==> config.mk <==
export PLATFORM = ihp-sg13g2
export DESIGN_NAME = multicycle_main_controller_flat
export DESIGN_NICKNAME = d
export VERILOG_FILES = /design/src/rtl/multicycle_main_controller_if.sv /design/src/rtl/multicycle_main_controller.sv /design/src/flat_wrapper.sv
export SDC_FILE = /design/constraint.sdc
export NUM_CORES = 1
export LEC_CHECK = 0
export CAP_MARGIN = 10
export CORE_MARGIN = 20
export CORE_UTILIZATION = 25
export CTS_CLUSTER_DIAMETER = 80
export DETAILED_ROUTE_END_ITERATION = 16
export DONT_BUFFER_PORTS = 1
export HOLD_SLACK_MARGIN = 0.1
export PLACE_DENSITY = 0.4
export SYNTH_ARGS = -nofsm -noshare
export SYNTH_HDL_FRONTEND = slang
export SYNTH_SLANG_ARGS = --single-unit
==> constraint.sdc <==
create_clock -name clk -period 2.9 [get_ports clk]
set_clock_uncertainty 0.1 [all_clocks]
set_input_delay 0.58 -clock clk [delete_from_list [all_inputs] [get_ports clk]]
set_output_delay 0.58 -clock clk [all_outputs]
set_load 0.02 [all_outputs]
==> src/rtl/multicycle_main_controller_if.sv <==
// rtl/multicycle_main_controller_if.sv - shared memory port between main controller and memory
//
// Signals:
//   mem_ready  memory completes the current read/write this cycle (memory -> controller)
//   memRead    read request (controller -> memory)
//   memWrite   write request (controller -> memory)
//   iorD       address select: 0 PC, 1 ALUOut (controller -> memory mux)
// Modports: master = controller side, slave = memory side.
interface multicycle_main_controller_if;
  logic mem_ready;
  logic memRead;
  logic memWrite;
  logic iorD;

  modport master (input mem_ready, output memRead, output memWrite, output iorD);
  modport slave  (output mem_ready, input memRead, input memWrite, input iorD);
endinterface

==> src/rtl/multicycle_main_controller.sv <==
// rtl/multicycle_main_controller.sv - Moore FSM main controller for the multi-cycle RV32I core
//
// Sequences FETCH/DECODE/EXEC/MEM/WB over a shared memory port with a ready handshake.
// Ports:
//   clk, reset        clock (rising edge), asynchronous active-high reset
//   opCode            instruction-register opcode, valid from DECODE onward
//   mem               memory port (mem_ready in; memRead, memWrite, iorD out)
//   pcWrite, irWrite  PC / IR load strobes
//   regWrite,memToReg register-file write enable and writeback select
//   ALUSrcA/B, ALUOp  ALU operand selects and ALU control class
//   branch, jal, jalr PC-select controls
//   instr_done        registered pulse the cycle after an instruction returns to FETCH
//   mem_timeout       registered pulse the cycle after a memory wait is abandoned
//   illegal_instr     sticky illegal-opcode flag (only with MCC_ILLEGAL_TRAP_EN)
//   state             current state (debug)
// Optional feature: define MCC_ILLEGAL_TRAP_EN to trap unknown opcodes in TRAP state;
// otherwise unknown opcodes retire as a NOP.
module multicycle_main_controller #(
  parameter int OPCODE_W    = 7,
  parameter int ALUOP_W     = 2,
  parameter int TIMEOUT_W   = 8,
  parameter int MEM_TIMEOUT = 64
) (
  input  logic                clk,
  input  logic                reset,
  input  logic [OPCODE_W-1:0] opCode,
  multicycle_main_controller_if.master mem,
  output logic                pcWrite,
  output logic                irWrite,
  output logic                regWrite,
  output logic                memToReg,
  output logic [1:0]          ALUSrcA,
  output logic [1:0]          ALUSrcB,
  output logic [ALUOP_W-1:0]  ALUOp,
  output logic                branch,
  output logic                jal,
  output logic                jalr,
  output logic                instr_done,
  output logic                mem_timeout,
`ifdef MCC_ILLEGAL_TRAP_EN
  output logic                illegal_instr,
`endif
  output logic [3:0]          state
);

  localparam logic [OPCODE_W-1:0] OP_R     = OPCODE_W'(7'b0110011);
  localparam logic [OPCODE_W-1:0] OP_I     = OPCODE_W'(7'b0010011);
  localparam logic [OPCODE_W-1:0] OP_LOAD  = OPCODE_W'(7'b0000011);
  localparam logic [OPCODE_W-1:0] OP_STORE = OPCODE_W'(7'b0100011);
  localparam logic [OPCODE_W-1:0] OP_BR    = OPCODE_W'(7'b1100011);
  localparam logic [OPCODE_W-1:0] OP_JAL   = OPCODE_W'(7'b1101111);
  localparam logic [OPCODE_W-1:0] OP_JALR  = OPCODE_W'(7'b1100111);

  // Last count value before a wait is abandoned; unused when MEM_TIMEOUT is 0.
  localparam logic [TIMEOUT_W-1:0] TO_LAST = TIMEOUT_W'(MEM_TIMEOUT - 1);

  typedef enum logic [3:0] {
    S_FETCH     = 4'd0,
    S_DECODE    = 4'd1,
    S_MEM_ADDR  = 4'd2,
    S_MEM_READ  = 4'd3,
    S_MEM_WB    = 4'd4,
    S_MEM_WRITE = 4'd5,
    S_EXEC_R    = 4'd6,
    S_EXEC_I    = 4'd7,
    S_ALU_WB    = 4'd8,
    S_BRANCH    = 4'd9,
    S_JAL       = 4'd10,
    S_JALR      = 4'd11
`ifdef MCC_ILLEGAL_TRAP_EN
    , S_TRAP    = 4'd12
`endif
  } state_t;

  state_t                 cur_st, nxt_st;
  logic [TIMEOUT_W-1:0]   wait_cnt;
  logic                   wait_st;
  logic                   timeout_hit;

  assign state   = cur_st;
  assign wait_st = (cur_st == S_FETCH) || (cur_st == S_MEM_READ) || (cur_st == S_MEM_WRITE);
  // mem_ready has priority: a completing access is never abandoned.
  assign timeout_hit = (MEM_TIMEOUT != 0) && wait_st && !mem.mem_ready && (wait_cnt == TO_LAST);

`ifdef MCC_ILLEGAL_TRAP_EN
  // TRAP is only left through reset, so the state itself is the sticky flag.
  assign illegal_instr = (cur_st == S_TRAP);
`endif

  always_ff @(posedge clk or posedge reset) begin
    if (reset) begin
      cur_st      <= S_FETCH;
      wait_cnt    <= '0;
      instr_done  <= 1'b0;
      mem_timeout <= 1'b0;
    end else begin
      cur_st      <= nxt_st;
      mem_timeout <= timeout_hit;
      instr_done  <= (nxt_st == S_FETCH) && (cur_st != S_FETCH) && !timeout_hit;
      // FETCH->FETCH on timeout keeps the state, so the abandon itself must clear too.
      if (!wait_st || mem.mem_ready || timeout_hit || (nxt_st != cur_st))
        wait_cnt <= '0;
      else if (wait_cnt != {TIMEOUT_W{1'b1}})
        wait_cnt <= wait_cnt + 1'b1;
    end
  end

  always_comb begin
    nxt_st       = cur_st;
    pcWrite      = 1'b0;
    irWrite      = 1'b0;
    mem.iorD     = 1'b0;
    mem.memRead  = 1'b0;
    mem.memWrite = 1'b0;
    regWrite     = 1'b0;
    memToReg     = 1'b0;
    ALUSrcA      = 2'b00;
    ALUSrcB      = 2'b00;
    ALUOp        = '0;
    branch       = 1'b0;
    jal          = 1'b0;
    jalr         = 1'b0;
    case (cur_st)
      S_FETCH: begin
        mem.memRead = 1'b1;
        ALUSrcB     = 2'b01;
        // Gated by reset so an asynchronous reset landing in FETCH cannot strobe PC/IR.
        if (mem.mem_ready && !reset) begin
          irWrite = 1'b1;
          pcWrite = 1'b1;
        end
        if (mem.mem_ready) nxt_st = S_DECODE;
      end
      S_DECODE: begin
        ALUSrcA = 2'b01;
        ALUSrcB = 2'b10;
        case (opCode)
          OP_R:              nxt_st = S_EXEC_R;
          OP_I:              nxt_st = S_EXEC_I;
          OP_LOAD, OP_STORE: nxt_st = S_MEM_ADDR;
          OP_BR:             nxt_st = S_BRANCH;
          OP_JAL:            nxt_st = S_JAL;
          OP_JALR:           nxt_st = S_JALR;
`ifdef MCC_ILLEGAL_TRAP_EN
          default:           nxt_st = S_TRAP;
`else
          default:           nxt_st = S_FETCH;
`endif
        endcase
      end
      S_MEM_ADDR: begin
        ALUSrcA = 2'b10;
        ALUSrcB = 2'b10;
        nxt_st  = (opCode == OP_LOAD) ? S_MEM_READ : S_MEM_WRITE;
      end
      S_MEM_READ: begin
        mem.memRead = 1'b1;
        mem.iorD    = 1'b1;
        if (mem.mem_ready)  nxt_st = S_MEM_WB;
        else if (timeout_hit) nxt_st = S_FETCH;
      end
      S_MEM_WB: begin
        regWrite = 1'b1;
        memToReg = 1'b1;
        nxt_st   = S_FETCH;
      end
      S_MEM_WRITE: begin
        mem.memWrite = 1'b1;
        mem.iorD     = 1'b1;
        if (mem.mem_ready || timeout_hit) nxt_st = S_FETCH;
      end
      S_EXEC_R: begin
        ALUSrcA = 2'b10;
        ALUOp   = ALUOP_W'(2'b10);
        nxt_st  = S_ALU_WB;
      end
      S_EXEC_I: begin
        ALUSrcA = 2'b10;
        ALUSrcB = 2'b10;
        ALUOp   = ALUOP_W'(2'b11);
        nxt_st  = S_ALU_WB;
      end
      S_ALU_WB: begin
        regWrite = 1'b1;
        nxt_st   = S_FETCH;
      end
      S_BRANCH: begin
        branch  = 1'b1;
        ALUSrcA = 2'b10;
        ALUOp   = ALUOP_W'(2'b01);
        nxt_st  = S_FETCH;
      end
      S_JAL: begin
        jal      = 1'b1;
        regWrite = 1'b1;
        pcWrite  = 1'b1;
        nxt_st   = S_FETCH;
      end
      S_JALR: begin
        jalr     = 1'b1;
        regWrite = 1'b1;
        pcWrite  = 1'b1;
        ALUSrcA  = 2'b10;
        ALUSrcB  = 2'b10;
        nxt_st   = S_FETCH;
      end
`ifdef MCC_ILLEGAL_TRAP_EN
      S_TRAP: nxt_st = S_TRAP;
`endif
      default: nxt_st = S_FETCH;
    endcase
  end

endmodule
==> src/flat_wrapper.sv <==
// flat-port wrapper written by rule: the top's interface ports become plain ports
module multicycle_main_controller_flat 
#(
  parameter int OPCODE_W    = 7,
  parameter int ALUOP_W     = 2,
  parameter int TIMEOUT_W   = 8,
  parameter int MEM_TIMEOUT = 64
)
  (clk, reset, opCode, pcWrite, irWrite, regWrite, memToReg, ALUSrcA, ALUSrcB, ALUOp, branch, jal, jalr, instr_done, mem_timeout, state, mem_mem_ready, mem_memRead, mem_memWrite, mem_iorD);
  multicycle_main_controller_if mem_i ();
  input  logic clk;
  input  logic reset;
  input  logic [OPCODE_W-1:0] opCode;
  output logic pcWrite;
  output logic irWrite;
  output logic regWrite;
  output logic memToReg;
  output logic [1:0] ALUSrcA;
  output logic [1:0] ALUSrcB;
  output logic [ALUOP_W-1:0] ALUOp;
  output logic branch;
  output logic jal;
  output logic jalr;
  output logic instr_done;
  output logic mem_timeout;
  output logic [3:0] state;
  input wire logic [$bits(mem_i.mem_ready)-1:0] mem_mem_ready;
  output wire logic [$bits(mem_i.memRead)-1:0] mem_memRead;
  output wire logic [$bits(mem_i.memWrite)-1:0] mem_memWrite;
  output wire logic [$bits(mem_i.iorD)-1:0] mem_iorD;
  assign mem_i.mem_ready = mem_mem_ready;
  assign mem_memRead = mem_i.memRead;
  assign mem_memWrite = mem_i.memWrite;
  assign mem_iorD = mem_i.iorD;
  multicycle_main_controller #(.OPCODE_W(OPCODE_W), .ALUOP_W(ALUOP_W), .TIMEOUT_W(TIMEOUT_W), .MEM_TIMEOUT(MEM_TIMEOUT)) u_core (.clk(clk), .reset(reset), .opCode(opCode), .mem(mem_i), .pcWrite(pcWrite), .irWrite(irWrite), .regWrite(regWrite), .memToReg(memToReg), .ALUSrcA(ALUSrcA), .ALUSrcB(ALUSrcB), .ALUOp(ALUOp), .branch(branch), .jal(jal), .jalr(jalr), .instr_done(instr_done), .mem_timeout(mem_timeout), .state(state));
endmodule
After elaboration in Yosys (flattened, before gate mapping)
Index checks and enable logic that the tools add are counted.
{ "classes": {"n_reduce_logical": 27, "addsub": 1, "mux": 23, "n_eq_ne": 21} }
{ "op_table": {"columns": ["op", "n"], "rows": [
  ["$pmux W4 S6", 2],
  ["$eq A7 B7 Y1 const B", 3],
  ["$eq A4 B3 Y1 const B", 4],
  ["$eq A4 B4 Y1 const B", 4],
  ["$mux W4", 4],
  ["$mux W8", 2],
  ["$eq A7 B6 Y1 const B", 2],
  ["$mux W1", 10],
  ["$reduce_or A2 Y1", 5],
  ["$add A8 B1 Y8 const B", 1],
  ["$eq A4 B2 Y1 const B", 2],
  ["$eq A8 B6 Y1 const B", 1],
  ["$logic_not A4 Y1", 2],
  ["$ne A8 B8 Y1 const B", 1],
  ["$pmux W2 S2", 2],
  ["$reduce_or A4 Y1", 2],
  ["$eq A7 B2 Y1 const B", 1],
  ["$eq A7 B5 Y1 const B", 1],
  ["$logic_or A1 B1 Y1", 6],
  ["$pmux W2 S3", 1],
  ["$logic_and A1 B1 Y1", 5],
  ["$reduce_or A5 Y1", 1],
  ["$eq A4 B1 Y1 const B", 1],
  ["$logic_not A1 Y1", 4],
  ["other kinds (5)", 5]
]} }
{ "word_totals": {"word_cells": 76, "in_bits": 10, "output_inout_bits": 22, "register_bits": 14} }

Logic depth before layout (Yosys ltp)
Gate-level depths: netlist of run 1.
{ "logic_depth": {"ltp_word": 11, "ltp_mapped": 7, "mapped_depth_nobuf": 5} }

Least setup slack after synthesis of run 1
No wires, ideal clock.
{ "synth_timing": {"path_kind": "input -> output", "start": "input reset", "end": "output pcWrite", "path_buffers": 0, "cell_stages": 3, "t_arrival_ns": 1.196, "setup_slack_ns": 1.024, "path_cell_list": "inv_1 and3_1 nand2b_1"} }
{ "synth_between": {"elab_chain_len": 4} }
{ "synth_rtl": {"columns": ["element", "line_no", "text"], "rows": [
  ["start: declaration", "flat_wrapper.sv:12", "input logic reset;"],
  ["$logic_not A1 Y1 (no line)", null, null],
  ["$logic_and A1 B1 Y1", "multicycle_main_controller.sv:128", "if (mem.mem_ready && !reset) begin"],
  ["$mux W1", "multicycle_main_controller.sv:128", null],
  ["$pmux W1 S2", "multicycle_main_controller.sv:123", "case (cur_st)"],
  ["end: declaration", "flat_wrapper.sv:14", "output logic pcWrite;"]
]} }
No other way between the ends.

Worst setup path after layout of run 1
{ "layout_timing": {"start": "register u_core.cur_st[0], in the netlist u_core.state[0]", "end": "output ALUSrcB[1]"} }
{ "layout_between": {"elab_chain_len": 3, "word_cells_on_any_way": 7, "classes_between": "eq/ne: 4; mux: 1; reduce/logical: 2"} }
{ "layout_rtl": {"columns": ["element", "line_no", "text"], "rows": [
  ["start: declaration", "multicycle_main_controller.sv:75", "state_t cur_st, nxt_st;"],
  ["start signal: assignment", "multicycle_main_controller.sv:97", "cur_st <= nxt_st;"],
  ["$eq A4 B4 Y1, or another cell as far along", "multicycle_main_controller.sv:123", null],
  ["$reduce_or A4 Y1 (no line)", null, null],
  ["$pmux W2 S2 *", "multicycle_main_controller.sv:123", null],
  ["end: declaration", "flat_wrapper.sv:19", "output logic [1:0] ALUSrcB;"]
]} }
Mark *: on every way between the ends. The rest lies on a longest branch, timed or not.

==> results of run 1 <==
[worst paths after layout]
path,start,to,slack [ns],cells past startpoint
max in group asynchronous,reset,u_core.wait_cnt[0]$_DFFE_PP0P_,1.82,2
min in group asynchronous,reset,u_core.instr_done$_DFF_PP0_,0.59,1
worst max-delay path,u_core.state[0]$_DFF_PP0_,ALUSrcB[1],0.87,4
worst min-delay path,u_core.wait_cnt[2]$_DFFE_PP0P_,u_core.wait_cnt[2]$_DFFE_PP0P_,0.19,2
worst max register to register,u_core.state[0]$_DFF_PP0_,u_core.instr_done$_DFF_PP0_,1.34,6
worst min register to register,u_core.wait_cnt[2]$_DFFE_PP0P_,u_core.wait_cnt[2]$_DFFE_PP0P_,0.19,2
[metrics by stage]
stage / util [%] / hold WS (ns)
6_report: 26.9 / 0.194
5_1_grt: 26.9 / 0.212
4_1_cts: 26.9 / 0.199
3_5_place_dp: 26.2 / 0.184
3_3_place_gp: 26.2 / 0.185
2_1_floorplan: - / 0.167
[cell usage in the layout, fill, tap and decap left out]
master	count
o21ai_1	15
dfrbpq_1	14
nor2_1	13
nand2b_1	10
a21oi_1	8
nand2_1	7
buf_1	7
inv_1	6
nand4_1	4
nand3_1	4
and2_1	4
nor3_1	4
nor2b_1	4
or2_1	4
and3_1	3
buf_4	3
mux2_1	2
xor2_1	2
nand3b_1	2
nor4_2	2
a21o_1	2
nor2_2	1
nor2b_2	1
and3_2	1
and4_1	1
nor3_2	1
a21oi_2	1
or4_1	1
a22oi_1	1
a221oi_1	1
[cell type report]
cell class / instances / area (um2)
Multi-Input combinational cell: 99 / 989
Clock buffer: 3 / 43.5
Inverter: 6 / 32.7
Timing Repair Buffer: 7 / 50.8
Fill cell: 467 / 4900
Sequential cell: 14 / 686
[flip-flops by register name, indices dropped and copies added (netlist names)]
name                cells
u_core.instr_done       1
u_core.mem_timeout      1
u_core.state            4
u_core.wait_cnt         8
[power breakdown]
part | switching (uW) | internal, uW | total (uW)
combinational | 30.4 | 15.8 | 46.2
clock | 38.4 | 38.2 | 76.9
sequential | 4.21 | 268 | 273
total | 73.1 | 322 | 396
[kinds of logic after synthesis]
kind of cell    Yosys count  share of synthesized area [%]
compound gates           28                           15.1
buf+inv                  13                           7.42
mux                       2                           2.01
simple gates             67                           35.9
flops                    14                           37.9
xor+xnor                  2                           1.60
[worst max-delay path: cells and delay by family (launching register included)]
kind                   cells  cell delay (ns)
AND/OR/NAND/NOR            2             0.53
buffers and inverters      1             0.24
AO/OA/AOI/OAI              1             0.19
flip-flops                 1             0.22
[per-layer routing]
metal	wire (um)	GRT usage, %
Metal2	2090	8.55
Metal3	1670	5.26
Metal4	10	0
Metal5	0	0
==> results.tsv, run 1 <==
metric	value	unit
status	finished clean	
ys_types	31	
layoutNonFillerInstCount	129	
path_max_fanout	8	
cts_root_buffer	buf_4	
grt_pass1_wl	5800	um
drive_above_1_share	7.75	%
drt-initial-drc-count	34	
n_antenna_cell	0	
cap_violations	0	
finalNetCount	141	
cts.sinks	14	
core.rowCount	21	
dp.cells	126	
ys_ff_latch	14	
ys_warn_count	1	
dieWidth	125	um
clk_pin_slew_worst_paths	0.05	ns
worst_slew_pin_slew	0.345	ns
cp-start-kind	register	
critPathRequiredTime	2.22	ns
total_power	396	uW
fin_crit	2.03	ns
syn_nets	136	
avgViaCountPerCell	6.65	
portBuffers	0	
crit_path_end_kind	primary output	
vias	858	
cts_buffers	3	
relSlewSlack	86.3	%
netlist_top_cells_count	o21ai_1 (15), dfrbpq_1 (14), nor2_1 (13)	
synthCells	126	
critPathMaxStageDelay	0.27	ns
syn_avg_cell_area	14.4	um2
synth.area.top_cells	dfrbpq_1 (38%), o21ai_1 (7.5%), nor2_1 (5.2%)	
ir_drop	1040	uV
yosysMostFrequentCell	o21ai_1	
fanout_violations	0	
rsz0062_at_grt	false	
yosysTopAreaCell	dfrbpq_1	
start_util	27.0	%
cts_hold_buffers	0	
syn_area	1810	um2
worst_slack	0.870	ns
drtPass1Iterations	4	
grt_pass1_vias	863	
grt_usage	3.35	%
cts_resized	0	
setup_tns	0	ns
gp_congestion	0.505	
ys_seq_area_share	37.9	%
power_density	220	nW/um2
fin_area	1800	um2
post-cts-setup-buffer-count	0	
antenna_left	0	
core_area	6710	um2
synth_top_area_share	37.9	%
dieArea	15600	um2
cts_tree	built	
worstPathArrival	1.35	ns
place_area	1760	um2
cp_cell_sequence	buf_1 -> nand2b_1 -> nor2_1 -> a21o_1	
p_leak	0.310	uW
pre_cts_ws	1.04	ns
drc	0	
antenna_found_initial	0	
slowest_stage	nor2_1	
drt_wl_total	3770	um
htree_levels	1	
fmax	0.493	GHz
taps	0	
hold_path.class	reg2reg	
ioPinCount	32	
final_max_slew_viol_count	0	
hold_viol_final	0	
areaGrowthSynthToFinish	-0.401	%
wl_per_cell	29.2	um
grt_max_degree	9	
hpwl	3150	um
clockBufferDepth	2	
dieHeight	125	um
finalCritPeriodShare	70.0	%
grt-ovfl-total	0	
synthFlopType	dfrbpq_1	
clk-insertion-delay-late	0.17	ns
setup_viol	0	
crit_type	reg2out	
(Power assumes the default switching activity.)
==> run 2: changes to the inputs <==
- PLACE_DENSITY: 0.4 -> 0.42
- clock period: 2.9 -> 1.8 ns (I/O delays scaled with it)
==> results.tsv, run 2 (synthesized netlist as in run 1, its figures left out) <==
metric	value	unit	change
rsz0062_at_grt	false		
internal_power	521	uW	+62%
largest_register_ffs	8		unchanged
crit_type	reg2out		
dieWidth	125	um	unchanged
final_max_slew_viol_count	0		unchanged
dieHeight	125	um	unchanged
grt_pass1_wl	5920	um	+2.1%
grt_pass1_vias	916		+6.1%
drt_wl_total	3760	um	-0.27%
path_max_fanout	8		unchanged
wl_per_cell	28.3	um	-3.3%
clk_pin_slew_worst_paths	0.05	ns	about the same
avgViaCountPerCell	6.47		-2.7%
drive_above_1_share	7.52	%	-0.23 points
p_clk_share	19.5	%	about the same
areaGrowthSynthToFinish	1.20	%	
holdCritStartpoint	u_core.wait_cnt[2]$_DFFE_PP0P_		
post-cts-setup-buffer-count	0		unchanged
gp_congestion	0.533		+5.5%
whs_path_depth	2		unchanged
fanout_violations	0		unchanged
cts.sinks	14		unchanged
timing.rr.end	u_core.instr_done$_DFF_PP0_		
slowest_stage	dfrbpq_1		
seq_area	686	um2	unchanged
switching_share	18.7	%	+0.22 points
final_core_util	27.3	%	+0.43 points
taps	0		unchanged
setup_viol	0		unchanged
grt_usage	3.38	%	+0.026 points
fin_crit	1.56	ns	
p_comb_share	11.8	%	about the same
grt.metal4_usage	0	%	unchanged
r2r_setup_slack	0.48	ns	-0.86 ns
cts_tree	built		
total_power	641	uW	+62%
fillCellCount	479		+2.6%
largest_register	u_core.wait_cnt		
cp-start-kind	register		
cp.buffers_inverters	0		-1
layoutNonFillerInstCount	133		+3.1%
metal4WireLength	0	um	-100%
r2r-start	u_core.state[3]$_DFF_PP0_		
drc	0		unchanged
core.rowCount	21		unchanged
vias	861		+0.35%
n_antenna_cell	0		unchanged
worst_slew_pin_slew	0.311	ns	-0.0332 ns
drt-initial-drc-count	30		-12%
pwr-share-seq	68.7	%	-0.2 points
multiInputGateArea	989	um2	unchanged
antenna_left	0		unchanged
cts_hold_buffers	0		unchanged
power_density	350	nW/um2	+60%
grt-ovfl-total	0		unchanged
setup_tns	0	ns	unchanged
dieArea	15600	um2	unchanged
grt_max_degree	9		unchanged
status	finished clean		
hold_viol_final	0		unchanged
portBuffers	0		unchanged
hpwl	3110	um	-1.2%
cts_root_buffer	buf_4		
crit_family	simple AND/OR/NAND/NOR gates		
p_leak	0.306	uW	-1.3%
mostFrequentLayoutCells	o21ai_1 (15), dfrbpq_1 (14), nor2_1 (13), buf_1 (11), nand2b_1 (10)		
busiest_layer	Metal2		
hold_path.class	reg2reg		
htree_levels	1		unchanged
wl_metal2	1850	um	-11%
r2r_cells	6		unchanged
clk-insertion-delay-late	0.18	ns	about the same
cp_cell_sequence	or2_1 -> nor3_2 -> and3_1 -> nand2b_1		
fmax	0.642	GHz	
critPathMaxStageDelay	0.30	ns	+0.03 ns
metal3_length	1910	um	+14%
grtUsagemetal3	6.31	%	+1.0 points
cts_buffers	3		unchanged
relSlewSlack	87.6	%	+1.3 points
layout_commonest_cell	o21ai_1		
cap_violations	0		unchanged
finalCritPeriodShare	86.5	%	
dp.cells	130		+3.2%
start_util	27.0	%	unchanged
grt_util_metal2	7.29	%	-1.3 points
ioPinCount	32		unchanged
whs_endpoint	u_core.wait_cnt[2]$_DFFE_PP0P_		
switchingPower	120	uW	+64%
worstPathArrival	1.10	ns	-0.25 ns
finalNetCount	145		+2.8%
clockBufferDepth	2		unchanged
core_area	6710	um2	unchanged
crit_path_end_kind	primary output		
ir_drop	1860	uV	+79%
drtPass1Iterations	4		unchanged
cts_resized	0		unchanged
critPathRequiredTime	1.34	ns	-0.88 ns
antenna_found_initial	0		unchanged
run 2: layout make-up:
| cell class | count | share of cell area [%] |
|---|---|---|
| multi-input combinational | 99 | 54.0 |
| clock buffer | 3 | 2.38 |
| sequential | 14 | 37.5 |
| inverter | 6 | 1.78 |
| timing repair buffer | 11 | 4.36 |
run 2: worst max-delay path by stage:
stage | from | endpoint | slack, ns | cells past startpoint
after global routing | u_core.state[2]$_DFF_PP0_ | irWrite | 0.15 | 4
final | u_core.state[2]$_DFF_PP0_ | pcWrite | 0.24 | 4
after CTS | u_core.state[2]$_DFF_PP0_ | regWrite | 0.22 | 3
after detailed placement | u_core.state[2]$_DFF_PP0_ | regWrite | 0.43 | 3
after floorplan | u_core.state[3]$_DFF_PP0_ | pcWrite | 0.28 | 6
after global placement | u_core.state[2]$_DFF_PP0_ | regWrite | 0.46 | 3
run 2: power groups by stage:
stage                     clock, uW  combinational (uW)  sequential (uW)
after floorplan                   0                65.6              445
after global placement            0                77.2              446
after detailed placement          0                77.4              446
after CTS                       129                77.5              440
after global routing            137                85.8              441
final                           125                75.9              440
run 2: metrics by stage:
stage          area, um2  hold slack [ns]  setup WS [ns]
2_1_floorplan       1810            0.167          0.279
3_3_place_gp        1790            0.179          0.459
3_5_place_dp        1790            0.190          0.435
4_1_cts             1830            0.202          0.224
5_1_grt             1830            0.224          0.154
6_report            1830            0.200          0.243
run 2: routing by layer:
layer	vias to the layer above	part of all wire [%]
Metal1	460	-
Metal2	401	49
Metal3	0	51
Metal4	0	0
Metal5	-	0
run 2: worst min-delay path, cell delays in order (launching register included):
cell      delay, ns
dfrbpq_1       0.18
a21oi_1        0.05
nor3_1         0.04
==> run 3: changes to the inputs <==
- CORE_AREA: not set -> 20 20 83 86
- CORE_MARGIN: 20 -> not set
- CORE_UTILIZATION: 25 -> not set
- DIE_AREA: not set -> 0 0 103 106
- PLACE_DENSITY: 0.42 -> 0.67
==> results.tsv, run 3 (synthesized netlist as in run 1, its figures left out) <==
metric	value	unit	change
path_max_fanout	6		-2
r2r-start	u_core.state[0]$_DFF_PP0_		
p_comb_share	12.3	%	+0.5 points
ir_drop	1030	uV	-45%
cts_resized	0		unchanged
internal_power	490	uW	-6.0%
ioPinCount	32		unchanged
fillCellCount	234		-51%
p_clk_share	15.5	%	-4.0 points
antenna_left	0		unchanged
dieHeight	106	um	-15%
setup_tns	0	ns	unchanged
dp.cells	130		unchanged
total_power	608	uW	-5.2%
cp-start-kind	register		
power_density	335	nW/um2	-4.4%
crit_family	simple AND/OR/NAND/NOR gates		
antenna_found_initial	0		unchanged
p_leak	0.127	uW	-59%
htree_levels	1		unchanged
clk_pin_slew_worst_paths	0.08	ns	+0.03 ns
switching_share	19.4	%	+0.70 points
n_antenna_cell	0		unchanged
largest_register_ffs	8		unchanged
rsz0062_at_grt	false		
avgViaCountPerCell	6.67		+3.0%
drt_wl_total	3690	um	-2.0%
finalCritPeriodShare	93.4	%	+6.9 points
holdCritStartpoint	u_core.wait_cnt[2]$_DFFE_PP0P_		
grt-ovfl-total	0		unchanged
mostFrequentLayoutCells	o21ai_1 (15), dfrbpq_1 (14), nor2_1 (13), buf_1 (11), nand2b_1 (10)		
wl_per_cell	27.7	um	-2.0%
worst_slew_pin_slew	0.331	ns	+0.0198 ns
core.rowCount	16		-24%
grt_usage	4.87	%	+1.5 points
clockBufferDepth	2		unchanged
cts.sinks	14		unchanged
finalNetCount	145		unchanged
cp.buffers_inverters	0		unchanged
critPathRequiredTime	1.34	ns	about the same
fanout_violations	0		unchanged
grt.metal4_usage	0	%	unchanged
grt_pass1_vias	927		+1.2%
start_util	47.9	%	+21 points
holdWs	0.202	ns	+0.00174 ns
critPathMaxStageDelay	0.26	ns	-0.04 ns
final_max_slew_viol_count	0		unchanged
setup_viol	0		unchanged
relSlewSlack	86.8	%	-0.79 points
crit_path_end_kind	primary output		
switchingPower	118	uW	-1.6%
fin_crit	1.68	ns	+0.124 ns
cts_hold_buffers	0		unchanged
worstPathArrival	1.22	ns	+0.12 ns
gp_congestion	0.554		+4.0%
core_area	3770	um2	-44%
areaGrowthSynthToFinish	0.301	%	
cp_cell_sequence	or2_1 -> nor3_2 -> and3_1 -> nand2b_1		
cts_tree	built		
taps	0		unchanged
place_area	1790	um2	unchanged
drt-initial-drc-count	41		+37%
hpwl	3040	um	-2.3%
largest_register	u_core.wait_cnt		
crit_type	reg2out		
dieArea	10900	um2	-30%
grt_pass1_wl	5870	um	-0.84%
layout_commonest_cell	o21ai_1		
drtPass1Iterations	4		unchanged
dieWidth	103	um	-18%
post-cts-setup-buffer-count	0		unchanged
cts_root_buffer	buf_2		
pwr-share-seq	72.2	%	+3.5 points
cts_buffers	3		unchanged
clk-insertion-delay-late	0.18	ns	about the same
grt_max_degree	9		unchanged
drc	0		unchanged
slowest_stage	dfrbpq_1		
timing.critical_path.from	u_core.state[3]$_DFF_PP0_		
grtUsagemetal3	7.24	%	+0.94 points
fmax	0.595	GHz	-7.4%
fin_area	1810	um2	-0.89%
hold_path.class	reg2reg		
busiest_layer	Metal2		
grt_util_metal2	13.1	%	+5.9 points
vias	887		+3.0%
portBuffers	0		unchanged
status	finished clean		
cap_violations	0		unchanged
layoutNonFillerInstCount	133		unchanged
drive_above_1_share	7.52	%	unchanged
hold_viol_final	0		unchanged
==> run 3: changes by cell type in the layout (fill, tap and decap cells not counted) <==
cell	change
buf_4	-3
buf_2	+3
==> run 3: area by class of cell <==
type | instances | area, um2 | share of cell area (%)
multi-input combinational | 99 | 989 | 54.5
sequential | 14 | 686 | 37.8
timing repair buffer | 11 | 79.8 | 4.40
inverter | 6 | 32.7 | 1.80
clock buffer | 3 | 27.2 | 1.50
==> run 3: through the flow <==
stage	setup WS, ns	utilization (%)
after detailed placement	0.317	47.4
after global placement	0.352	47.4
after CTS	0.0863	48.1
after floorplan	0.279	-
final	0.119	48.1
after global routing	0.00234	48.1
==> run 3: per-layer routing <==
layer / vias to the layer above / wire, um
Metal1: 458 / -
Metal2: 409 / 1970
Metal3: 20 / 1650
Metal4: 0 / 67
Metal5: - / 0
==> run 3: worst min-delay path, delay by kind of cell (launching register included) <==
family	cells	cell delay (ns)
AO/OA/AOI/OAI	1	0.04
flip-flops	1	0.20
AND/OR/NAND/NOR	1	0.04
==> run 3: final timing paths <==
check | slack (ns) | cells past startpoint | end
setup / recovery | 0.12 | 4 | pcWrite
hold / removal | 0.20 | 2 | u_core.wait_cnt[2]$_DFFE_PP0P_
setup reg to reg | 0.40 | 6 | u_core.instr_done$_DFF_PP0_
hold reg to reg | 0.20 | 2 | u_core.wait_cnt[2]$_DFFE_PP0P_
max in group asynchronous | 0.94 | 2 | u_core.instr_done$_DFF_PP0_
min in group asynchronous | 0.37 | 1 | u_core.state[3]$_DFF_PP0_
==> run 3: power groups by stage <==
stage	clock network (uW)	registers [uW]	logic, uW
after CTS	97.0	439	75.2
after global routing	111	439	82.9
after detailed placement	0	449	74.8
final	94.3	439	74.5
after global placement	0	449	74.1
after floorplan	0	445	65.6
